===== src/rtl/dcache_victim_reader_if.sv =====
// Purpose : bundles the request, bank-read, memory write (AW/W/B) and completion
//           signals of the D-cache victim reader.
// Ports   : master = the reader's own view (takes requests, drives bank_r_set,
//           masters the memory write channel, reports done); slave = its environment.
interface dcache_victim_reader_if #(
  parameter int NBANK  = 4,
  parameter int NWAY   = 4,
  parameter int SET_W  = 6,
  parameter int DATA_W = 32,
  parameter int ADDR_W = 32
);
  localparam int OFF_W = $clog2(NBANK * DATA_W / 8);
  localparam int TAG_W = ADDR_W - SET_W - OFF_W;

  logic                          req_valid;
  logic                          req_ready;
  logic [SET_W-1:0]              req_set;
  logic [NWAY-1:0]               req_way;
  logic [TAG_W-1:0]              req_tag;
  logic [SET_W-1:0]              bank_r_set;
  logic [NBANK*NWAY*DATA_W-1:0]  bank_r_data;
  logic                          mem_aw_valid;
  logic                          mem_aw_ready;
  logic [ADDR_W-1:0]             mem_aw_addr;
  logic                          mem_w_valid;
  logic                          mem_w_ready;
  logic [DATA_W-1:0]             mem_w_data;
  logic                          mem_w_last;
  logic                          mem_b_valid;
  logic                          mem_b_ready;
  logic [1:0]                    mem_b_resp;
  logic                          done;
  logic                          done_err;

  modport master (
    input  req_valid, req_set, req_way, req_tag,
    output req_ready,
    output bank_r_set,
    input  bank_r_data,
    output mem_aw_valid, mem_aw_addr,
    input  mem_aw_ready,
    output mem_w_valid, mem_w_data, mem_w_last,
    input  mem_w_ready,
    input  mem_b_valid, mem_b_resp,
    output mem_b_ready,
    output done, done_err
  );

  modport slave (
    output req_valid, req_set, req_way, req_tag,
    input  req_ready,
    input  bank_r_set,
    output bank_r_data,
    input  mem_aw_valid, mem_aw_addr,
    output mem_aw_ready,
    input  mem_w_valid, mem_w_data, mem_w_last,
    output mem_w_ready,
    output mem_b_valid, mem_b_resp,
    input  mem_b_ready,
    input  done, done_err
  );
endinterface


===== src/rtl/dcache_victim_reader.sv =====
// Purpose : reads one dirty victim line from the D-cache data banks into a local
//           line buffer and writes it back to memory as one AW, NBANK W beats, one B.
// Ports   : clk/rst (async, active-high) plus bus (dcache_victim_reader_if.master).
//           Optional macro VICTIM_READER_PERF_EN adds perf_wb_cnt / perf_stall_cnt.
// Latency : 5 + NBANK cycles accept->done with all readies high; all outputs registered.
module dcache_victim_reader #(
  parameter int NBANK  = 4,
  parameter int NWAY   = 4,
  parameter int SET_W  = 6,
  parameter int DATA_W = 32,
  parameter int ADDR_W = 32
) (
  input  logic clk,
  input  logic rst,
  dcache_victim_reader_if.master bus
`ifdef VICTIM_READER_PERF_EN
  ,
  output logic [31:0] perf_wb_cnt,
  output logic [31:0] perf_stall_cnt
`endif
);
  localparam int OFF_W = $clog2(NBANK * DATA_W / 8);
  localparam int TAG_W = ADDR_W - SET_W - OFF_W;
  localparam int WAY_W = (NWAY > 1) ? $clog2(NWAY) : 1;
  localparam int CNT_W = (NBANK > 1) ? $clog2(NBANK) : 1;

  typedef enum logic [2:0] {S_IDLE, S_RD, S_CAP, S_AW, S_W, S_B, S_DONE} state_t;

  state_t             state_q, state_d;
  logic               req_ready_q, req_ready_d;
  logic [SET_W-1:0]   set_q, set_d;
  logic [TAG_W-1:0]   tag_q, tag_d;
  logic [WAY_W-1:0]   way_q, way_d;
  logic [CNT_W-1:0]   cnt_q, cnt_d, cnt_nxt;
  logic               aw_valid_q, aw_valid_d;
  logic [ADDR_W-1:0]  aw_addr_q, aw_addr_d;
  logic               w_valid_q, w_valid_d;
  logic [DATA_W-1:0]  w_data_q, w_data_d;
  logic               w_last_q, w_last_d;
  logic               b_ready_q, b_ready_d;
  logic               done_q, done_d;
  logic               done_err_q, done_err_d;
  logic [DATA_W-1:0]  line_q [NBANK];
  logic [DATA_W-1:0]  line_d [NBANK];
  logic [WAY_W-1:0]   req_way_idx;
  logic               req_way_any;

  // Lowest set bit wins when the one-hot way is malformed.
  always_comb begin
    req_way_idx = '0;
    for (int i = NWAY - 1; i >= 0; i--) begin
      if (bus.req_way[i]) req_way_idx = WAY_W'(i);
    end
    req_way_any = |bus.req_way;
  end

  always_comb begin
    state_d     = state_q;
    req_ready_d = req_ready_q;
    set_d       = set_q;
    tag_d       = tag_q;
    way_d       = way_q;
    cnt_d       = cnt_q;
    cnt_nxt     = cnt_q + 1'b1;
    aw_valid_d  = aw_valid_q;
    aw_addr_d   = aw_addr_q;
    w_valid_d   = w_valid_q;
    w_data_d    = w_data_q;
    w_last_d    = w_last_q;
    b_ready_d   = b_ready_q;
    done_d      = 1'b0;
    done_err_d  = 1'b0;
    line_d      = line_q;
    case (state_q)
      S_IDLE: begin
        if (bus.req_valid) begin
          set_d       = bus.req_set;
          tag_d       = bus.req_tag;
          way_d       = req_way_idx;
          req_ready_d = 1'b0;
          if (req_way_any) begin
            state_d = S_RD;
          end else begin
            // No way to evict: report an error without touching memory.
            state_d    = S_DONE;
            done_d     = 1'b1;
            done_err_d = 1'b1;
          end
        end
      end
      S_RD: state_d = S_CAP;
      S_CAP: begin
        // Bank data for set_q is valid this cycle; snapshot the victim way so
        // later bank writes cannot leak into the writeback.
        for (int b = 0; b < NBANK; b++) begin
          line_d[b] = bus.bank_r_data[(b * NWAY + int'(way_q)) * DATA_W +: DATA_W];
        end
        aw_valid_d = 1'b1;
        aw_addr_d  = {tag_q, set_q, {OFF_W{1'b0}}};
        state_d    = S_AW;
      end
      S_AW: begin
        if (bus.mem_aw_ready) begin
          aw_valid_d = 1'b0;
          w_valid_d  = 1'b1;
          w_data_d   = line_q[0];
          w_last_d   = (NBANK == 1);
          cnt_d      = '0;
          state_d    = S_W;
        end
      end
      S_W: begin
        if (bus.mem_w_ready) begin
          if (cnt_q == CNT_W'(NBANK - 1)) begin
            w_valid_d = 1'b0;
            w_last_d  = 1'b0;
            b_ready_d = 1'b1;
            cnt_d     = '0;
            state_d   = S_B;
          end else begin
            cnt_d    = cnt_nxt;
            w_data_d = line_q[cnt_nxt];
            w_last_d = (cnt_nxt == CNT_W'(NBANK - 1));
          end
        end
      end
      S_B: begin
        if (bus.mem_b_valid) begin
          b_ready_d  = 1'b0;
          done_d     = 1'b1;
          done_err_d = (bus.mem_b_resp != 2'b00);
          state_d    = S_DONE;
        end
      end
      S_DONE: begin
        req_ready_d = 1'b1;
        state_d     = S_IDLE;
      end
      default: begin
        req_ready_d = 1'b1;
        state_d     = S_IDLE;
      end
    endcase
  end

  always_ff @(posedge clk or posedge rst) begin
    if (rst) begin
      state_q     <= S_IDLE;
      req_ready_q <= 1'b1;
      set_q       <= '0;
      tag_q       <= '0;
      way_q       <= '0;
      cnt_q       <= '0;
      aw_valid_q  <= 1'b0;
      aw_addr_q   <= '0;
      w_valid_q   <= 1'b0;
      w_data_q    <= '0;
      w_last_q    <= 1'b0;
      b_ready_q   <= 1'b0;
      done_q      <= 1'b0;
      done_err_q  <= 1'b0;
    end else begin
      state_q     <= state_d;
      req_ready_q <= req_ready_d;
      set_q       <= set_d;
      tag_q       <= tag_d;
      way_q       <= way_d;
      cnt_q       <= cnt_d;
      aw_valid_q  <= aw_valid_d;
      aw_addr_q   <= aw_addr_d;
      w_valid_q   <= w_valid_d;
      w_data_q    <= w_data_d;
      w_last_q    <= w_last_d;
      b_ready_q   <= b_ready_d;
      done_q      <= done_d;
      done_err_q  <= done_err_d;
    end
  end

  // Line buffer contents are meaningless until CAP, so it needs no reset.
  always_ff @(posedge clk) begin
    line_q <= line_d;
  end

  // The latched set keeps the bank read address stable for the whole operation.
  assign bus.req_ready    = req_ready_q;
  assign bus.bank_r_set   = set_q;
  assign bus.mem_aw_valid = aw_valid_q;
  assign bus.mem_aw_addr  = aw_addr_q;
  assign bus.mem_w_valid  = w_valid_q;
  assign bus.mem_w_data   = w_data_q;
  assign bus.mem_w_last   = w_last_q;
  assign bus.mem_b_ready  = b_ready_q;
  assign bus.done         = done_q;
  assign bus.done_err     = done_err_q;

`ifdef VICTIM_READER_PERF_EN
  logic [31:0] perf_wb_q, perf_wb_d;
  logic [31:0] perf_stall_q, perf_stall_d;
  logic        stall_now;

  always_comb begin
    stall_now    = ((state_q == S_AW) && aw_valid_q && !bus.mem_aw_ready) ||
                   ((state_q == S_W)  && w_valid_q  && !bus.mem_w_ready);
    perf_wb_d    = perf_wb_q + {31'd0, done_q};
    perf_stall_d = perf_stall_q + {31'd0, stall_now};
  end

  always_ff @(posedge clk or posedge rst) begin
    if (rst) begin
      perf_wb_q    <= '0;
      perf_stall_q <= '0;
    end else begin
      perf_wb_q    <= perf_wb_d;
      perf_stall_q <= perf_stall_d;
    end
  end

  assign perf_wb_cnt    = perf_wb_q;
  assign perf_stall_cnt = perf_stall_q;
`endif
endmodule


===== src/flat_wrapper.sv =====
// flat-port wrapper written by rule: the top's interface ports become plain ports
module dcache_victim_reader_flat 
#(
  parameter int NBANK  = 4,
  parameter int NWAY   = 4,
  parameter int SET_W  = 6,
  parameter int DATA_W = 32,
  parameter int ADDR_W = 32
)
  (clk, rst, bus_req_valid, bus_req_set, bus_req_way, bus_req_tag, bus_req_ready, bus_bank_r_set, bus_bank_r_data, bus_mem_aw_valid, bus_mem_aw_addr, bus_mem_aw_ready, bus_mem_w_valid, bus_mem_w_data, bus_mem_w_last, bus_mem_w_ready, bus_mem_b_valid, bus_mem_b_resp, bus_mem_b_ready, bus_done, bus_done_err);
  dcache_victim_reader_if #(.NBANK(NBANK), .NWAY(NWAY), .SET_W(SET_W), .DATA_W(DATA_W), .ADDR_W(ADDR_W)) bus_i ();
  input  logic clk;
  input  logic rst;
  input wire logic [$bits(bus_i.req_valid)-1:0] bus_req_valid;
  input wire logic [$bits(bus_i.req_set)-1:0] bus_req_set;
  input wire logic [$bits(bus_i.req_way)-1:0] bus_req_way;
  input wire logic [$bits(bus_i.req_tag)-1:0] bus_req_tag;
  output wire logic [$bits(bus_i.req_ready)-1:0] bus_req_ready;
  output wire logic [$bits(bus_i.bank_r_set)-1:0] bus_bank_r_set;
  input wire logic [$bits(bus_i.bank_r_data)-1:0] bus_bank_r_data;
  output wire logic [$bits(bus_i.mem_aw_valid)-1:0] bus_mem_aw_valid;
  output wire logic [$bits(bus_i.mem_aw_addr)-1:0] bus_mem_aw_addr;
  input wire logic [$bits(bus_i.mem_aw_ready)-1:0] bus_mem_aw_ready;
  output wire logic [$bits(bus_i.mem_w_valid)-1:0] bus_mem_w_valid;
  output wire logic [$bits(bus_i.mem_w_data)-1:0] bus_mem_w_data;
  output wire logic [$bits(bus_i.mem_w_last)-1:0] bus_mem_w_last;
  input wire logic [$bits(bus_i.mem_w_ready)-1:0] bus_mem_w_ready;
  input wire logic [$bits(bus_i.mem_b_valid)-1:0] bus_mem_b_valid;
  input wire logic [$bits(bus_i.mem_b_resp)-1:0] bus_mem_b_resp;
  output wire logic [$bits(bus_i.mem_b_ready)-1:0] bus_mem_b_ready;
  output wire logic [$bits(bus_i.done)-1:0] bus_done;
  output wire logic [$bits(bus_i.done_err)-1:0] bus_done_err;
  assign bus_i.req_valid = bus_req_valid;
  assign bus_i.req_set = bus_req_set;
  assign bus_i.req_way = bus_req_way;
  assign bus_i.req_tag = bus_req_tag;
  assign bus_req_ready = bus_i.req_ready;
  assign bus_bank_r_set = bus_i.bank_r_set;
  assign bus_i.bank_r_data = bus_bank_r_data;
  assign bus_mem_aw_valid = bus_i.mem_aw_valid;
  assign bus_mem_aw_addr = bus_i.mem_aw_addr;
  assign bus_i.mem_aw_ready = bus_mem_aw_ready;
  assign bus_mem_w_valid = bus_i.mem_w_valid;
  assign bus_mem_w_data = bus_i.mem_w_data;
  assign bus_mem_w_last = bus_i.mem_w_last;
  assign bus_i.mem_w_ready = bus_mem_w_ready;
  assign bus_i.mem_b_valid = bus_mem_b_valid;
  assign bus_i.mem_b_resp = bus_mem_b_resp;
  assign bus_mem_b_ready = bus_i.mem_b_ready;
  assign bus_done = bus_i.done;
  assign bus_done_err = bus_i.done_err;
  dcache_victim_reader #(.NBANK(NBANK), .NWAY(NWAY), .SET_W(SET_W), .DATA_W(DATA_W), .ADDR_W(ADDR_W)) u_core (.clk(clk), .rst(rst), .bus(bus_i));
endmodule

===== config.mk =====
export PLATFORM = ihp-sg13g2
export DESIGN_NAME = dcache_victim_reader_flat
export DESIGN_NICKNAME = d
export VERILOG_FILES = /design/src/rtl/dcache_victim_reader_if.sv /design/src/rtl/dcache_victim_reader.sv /design/src/flat_wrapper.sv
export SDC_FILE = /design/constraint.sdc
export NUM_CORES = 1
export LEC_CHECK = 0
export ABC_AREA = 1
export BUFFER_PORTS_ARGS = -buffer_cell sg13g2_buf_1
export CAP_MARGIN = 20
export CORE_UTILIZATION = 51
export CTS_CLUSTER_SIZE = 6
export DETAILED_ROUTE_END_ITERATION = 7
export GPL_TIMING_DRIVEN = 0
export PLACE_DENSITY = 0.82
export RECOVER_POWER = 50
export SLEW_MARGIN = 10
export SYNTH_ARGS = -nofsm -noshare
export SYNTH_HDL_FRONTEND = slang
export SYNTH_SLANG_ARGS = --single-unit

===== constraint.sdc =====
create_clock -name clk -period 2.7 [get_ports clk]
set_clock_uncertainty 0.05 [all_clocks]
set_input_delay 0.27 -clock clk [delete_from_list [all_inputs] [get_ports clk]]
set_output_delay 0.27 -clock clk [all_outputs]
set_load 0.05 [all_outputs]

# Word level (Yosys, flattened, before mapping)

Cells that the tools add are included.

Logic and storage cells: 100
Input port bits: 552
Output and inout port bits: 77
Bits in registers: 230

Shift operators: 4
Magnitude comparators: 1
Bitwise operators: 2
Muxes and demuxes: 43
Reduce and logical (&&, ||, !) cells: 15
Equality and inequality tests: 13
Add/sub/neg operators: 4

Operators by type and width:

| kind                | count |
|---|---|
| $shiftx 512x32->32  | 3 |
| $shiftx 512x8->32   | 1 |
| $mux 32             | 5 |
| $bmux 32 s2         | 1 |
| $pmux 32 s2         | 1 |
| $mux 3              | 6 |
| $pmux 3 s6          | 1 |
| $mux 1              | 14 |
| $mux 2              | 7 |
| $pmux 1 s2          | 7 |
| $reduce_and 4->1    | 3 |
| $add 4x2->5 const A | 2 |
| $ne 2x2->1 const B  | 5 |
| $reduce_bool 2->1   | 4 |
| $eq 3x2->1 const B  | 2 |
| $eq 3x3->1 const B  | 2 |
| $reduce_and 2->1    | 3 |
| $reduce_and 5->1    | 1 |
| $reduce_or 5->1     | 1 |
| $add 3x2->4 const A | 1 |
| $eq 2x2->1 const B  | 2 |
| $pmux 2 s2          | 1 |
| $reduce_or 4->1     | 1 |
| $eq 3x1->1 const B  | 1 |
| other kinds (7)     | 7 |

# Longest topological paths before layout

Word-level depth: 8
Mapped depth: 12
Depth with buffers taken out: 8

# Least setup slack after synthesis

No wires, ideal clock.

Kind: register to register
Start point: register u_core.state_q[2]
End point: register u_core.w_data_q[0], in the netlist u_core.bus.mem_w_data[0]
Cell stages (with the launch flop): 12
Period minus slack after synthesis: 1.130 ns
Setup slack: 1.570 ns
Arrival time: 0.963 ns
Path buffers: 5
Cell sequence: dfrbpq_1 -> buf_16 -> inv_4 -> nor3_2 -> buf_4 -> nand2_2 -> buf_4 -> a21oi_2 -> buf_4 -> buf_8 -> nand2_1 -> nand2_2

Word-level cells in the longest chain between the ends: 3
Elaborated cells on any way between the ends: 8
Classes of those cells: eq/ne: 5; mux: 1; reduce/logical: 2

Ends and longest elaborated chain:

| item                                                      | RTL line                    | source |
|---|---|---|
| start, declared                                           | dcache_victim_reader.sv:29  | `state_t state_q, state_d;` |
| start signal, assigned                                    | dcache_victim_reader.sv:163 | `state_q <= state_d;` |
| $eq 3x3->1 or $eq 3x2->1 (tied branches)                  | dcache_victim_reader.sv:74  | `case (state_q)` |
| $ne 2x2->1 (no line) or $reduce_bool 2->1 (tied branches) | -                           |  |
| $reduce_and 4->1 (no line)                                | -                           |  |
| end signal, assigned                                      | dcache_victim_reader.sv:172 | `w_data_q <= w_data_d;` |
| end, declared                                             | dcache_victim_reader.sv:38  | `logic [DATA_W-1:0] w_data_q, w_data_d;` |

Several ways; a longest one is shown, not always the timed one.
A chain may end at the register's enable or synchronous reset.

# Worst setup path after layout

Start point: register u_core.state_q[0]
End point: register u_core.w_data_q[14], in the netlist u_core.bus.mem_w_data[14]

The elaborated chain is that of the path after synthesis.

==> results.py <==
metrics = {
    "outcome": {
        "status": "completed",
    },
    "die": {
        "design.core.area_um2": 52400,
        "dieHeight_um": 267,
        "die_area_um2": 71100,
        "ioPinCount": 629,
        "start_util_pct": 52.2,
        "fp.dieW_um": 267,
        "tap-cell-count": 0,
        "rows": 60,
    },
    "clock_network": {
        "clock_sinks": 230,
        "postCtsSetupBuffers": 0,
        "root_buffer": "buf_8",
        "clock_latency_ps": 310,
        "cts_buffers": 48,
        "clockBufferDepth": 3,
        "path_clk_slew_ps": 20,
        "ctsHtreeMaxLevel": 3,
        "tritoncts": "built",
        "cts_hold_buf": 0,
        "postCtsResizedCells": 0,
    },
    "critical_path": {
        "crit_buf_inv": 9,
        "crit_family": "buffers and inverters",
        "cp_slowest_cell": "buf_1",
        "critPathMostFrequentCell": "buf_1",
        "crit_required_ps": 2840,
        "critPathMaxFanout": 8,
        "critPathKind": "flip-flop to flip-flop",
        "reg2reg_slack_ps": 500,
        "start_kind": "flip-flop",
        "cp.arrival_ps": 2330,
        "crit_path_end_kind": "flip-flop",
        "path_cells": "buf_8 > buf_1 > nor3_1 > buf_4 > buf_1 > nand2_2 > buf_4 > buf_1 > a21oi_2 > buf_4 > buf_8 > buf_1 > nand2_1 > nand2_2",
        "slowest_delay_ps": 240,
    },
    "synthesis": {
        "synth_area_um2": 27400,
        "syn_avg_cell_area_um2": 13.0,
        "synthMuxAreaShare_pct": 0.133,
        "ys_types": 29,
        "seq_area_frac_synth_pct": 41.2,
        "synth_seq_cells": 230,
        "synth-compound-area-share_pct": 15.8,
        "synth_simple_gate_area_share_pct": 32.9,
        "synth_comb_area_leader": "simple AND/OR/NAND/NOR gates",
        "yosys.area_share.xor_xnor_pct": 0,
        "syn_inst": 2106,
        "yosys_warnings": 1,
    },
    "detailed_routing": {
        "metal2_length_um": 45300,
        "drt_first_pass_iters": 5,
        "wl_per_cell_um": 31.1,
        "viasPerCell": 5.83,
        "drt_iter0_drc": 1292,
        "vias": 18000,
        "wl_metal3_um": 42700,
        "drt_wl_total_um": 95900,
        "wl_metal4_um": 7750,
        "final_antenna_net_count": 0,
        "post-route-drc-count": 0,
        "top_layer_used": "Metal5",
    },
    "timing": {
        "fin_ws_ps": 502,
        "min_period_over_period_pct": 81.4,
        "drv_fanout": 0,
        "finalMaxSlewViolations": 0,
        "grt_setup_unrepaired": "false",
        "holdWs_ps": 75.8,
        "worst_pin_slew_ps": 362,
        "setup_viol": 0,
        "finalHoldViolations": 0,
        "period_minus_slack_ps": 2200,
        "relSlewSlack_pct": 85.6,
        "fmax_mhz": 455,
    },
    "final_layout": {
        "area_delta_synth_final_pct": 31.7,
        "diodes": 0,
        "fillers": 2721,
        "fin_util_pct": 68.8,
        "layout_commonest_cell": "buf_1",
        "final_nets": 3634,
        "final_cell_mix": "buf_1 (845), nand2_1 (354), nand2b_1 (259)",
        "drive_gt1_share_pct": 7.82,
        "final_cell_area_um2": 36000,
    },
    "power_and_ir_drop": {
        "power_mw": 18.7,
        "p_per_area_nw_per_um2": 519,
        "p_leak_nw": 1240,
        "max-vdd-ir-drop_uv": 8950,
    },
    "global_routing": {
        "gr-total-overflow": 0,
        "grt_pass1_vias": 17600,
        "grt_max_degree": 11,
        "grt_usage_pct": 17.0,
        "grt_antenna_before_repair": 0,
        "grt_pass1_wl_um": 137000,
    },
    "placed_design": {
        "pre_cts_slack_ps": 601,
        "place_area_um2": 34000,
        "post-dp-hpwl_um": 82200,
        "gp_congestion": 0.630,
        "io_buffers": 624,
    },
    "job": {
        "max_cap_violations": 0,
    },
    "worst_hold_path": {
        "hp-class": "input port to flip-flop",
    },
}
-- per-stage QoR --
step           setup TNS [ps]  std cells
6_report                    0       3082
5_1_grt                     0       3082
4_1_cts                     0       3077
3_5_place_dp                0       3027
3_3_place_gp           -32010       2860
2_1_floorplan               0       2236
-- area by class of cell --
cell class / instances / area, µm² / area share [%]
buffer: 168 / 1690 / 4.69
sequential: 230 / 11300 / 31.3
tie: 132 / 958 / 2.66
clock buffer: 49 / 2030 / 5.62
clock inverter: 1 / 10.9 / 0.0302
multi-input combinational: 1531 / 13300 / 37.0
inverter: 175 / 969 / 2.69
timing repair buffer: 796 / 5780 / 16.0
-- routing by layer --
layer   vias up  GRT usage (%)
Metal5        -              0
Metal4       19           1.30
Metal3      966           27.2
Metal2     8223           41.2
Metal1     8770              -
-- final timing paths --
path / from / cells after the start / to
setup / recovery: u_core.state_q[0] / 14 / u_core.bus.mem_w_data[14]
max in group asynchronous: rst / 6 / u_core.bus.mem_w_data[20]
hold reg to reg: u_core.bus.mem_w_data[20] / 2 / u_core.bus.mem_w_data[20]
setup reg to reg: u_core.state_q[0] / 14 / u_core.bus.mem_w_data[14]
min in group asynchronous: rst / 3 / u_core.bus.mem_w_data[9]
hold / removal: bus_req_set[4] / 3 / u_core.bus.bank_r_set[4]
-- cells by family after synthesis --
| kind of cell | after synthesis |
|---|---|
| and+or+nand+nor | 1079 |
| AOI/OAI and AO/OA | 450 |
| muxes | 2 |
| DFF | 230 |
| buffers and inverters | 343 |
| other | 2 |
-- tightest hold or removal path, cell delays in order --
cell and delay [ps]:
buf_1 50, nand2_1 40, o21ai_1 40
-- cell usage after synthesis --
cell / count / area (µm²)
tiehi: 1 / 7.26
nand2_2: 63 / 686
nand3_1: 103 / 934
a21o_1: 1 / 12.7
a21oi_1: 159 / 1440
o21ai_1: 161 / 1460
nor2b_1: 2 / 18.1
inv_4: 2 / 21.8
inv_2: 3 / 21.8
nor2_1: 163 / 1180
tielo: 1 / 7.26
nor3_1: 1 / 9.07
buf_8: 6 / 142
nand2b_1: 259 / 2350
a21oi_2: 1 / 14.5
and2_1: 128 / 1160
buf_1: 37 / 269
buf_16: 4 / 181
buf_2: 108 / 980
buf_4: 13 / 189
a22oi_1: 128 / 1390
nand2b_2: 1 / 14.5
dfrbpq_1: 230 / 11300
nand4_1: 1 / 10.9
nor3_2: 1 / 16.3
inv_1: 170 / 925
nor2_2: 4 / 43.5
nand2_1: 353 / 2560
mux2_1: 2 / 36.3
-- state kept, by name, indices dropped and copies added (netlist names), 2 cells and up --
name,cells
u_core.bus.mem_aw_addr,28
u_core.way_q,2
u_core.line_q,128
u_core.bus.bank_r_set,6
u_core.bus.mem_w_data,32
u_core.cnt_q,2
u_core.state_q,3
u_core.tag_q,22
-- power by group --
| part | switching, mW | internal (mW) |
|---|---|---|
| clock | 1.15 | 2.39 |
| sequential | 0.663 | 6.80 |
| combinational | 5.06 | 2.66 |
Note: power is estimated with default switching activity, not from simulation.
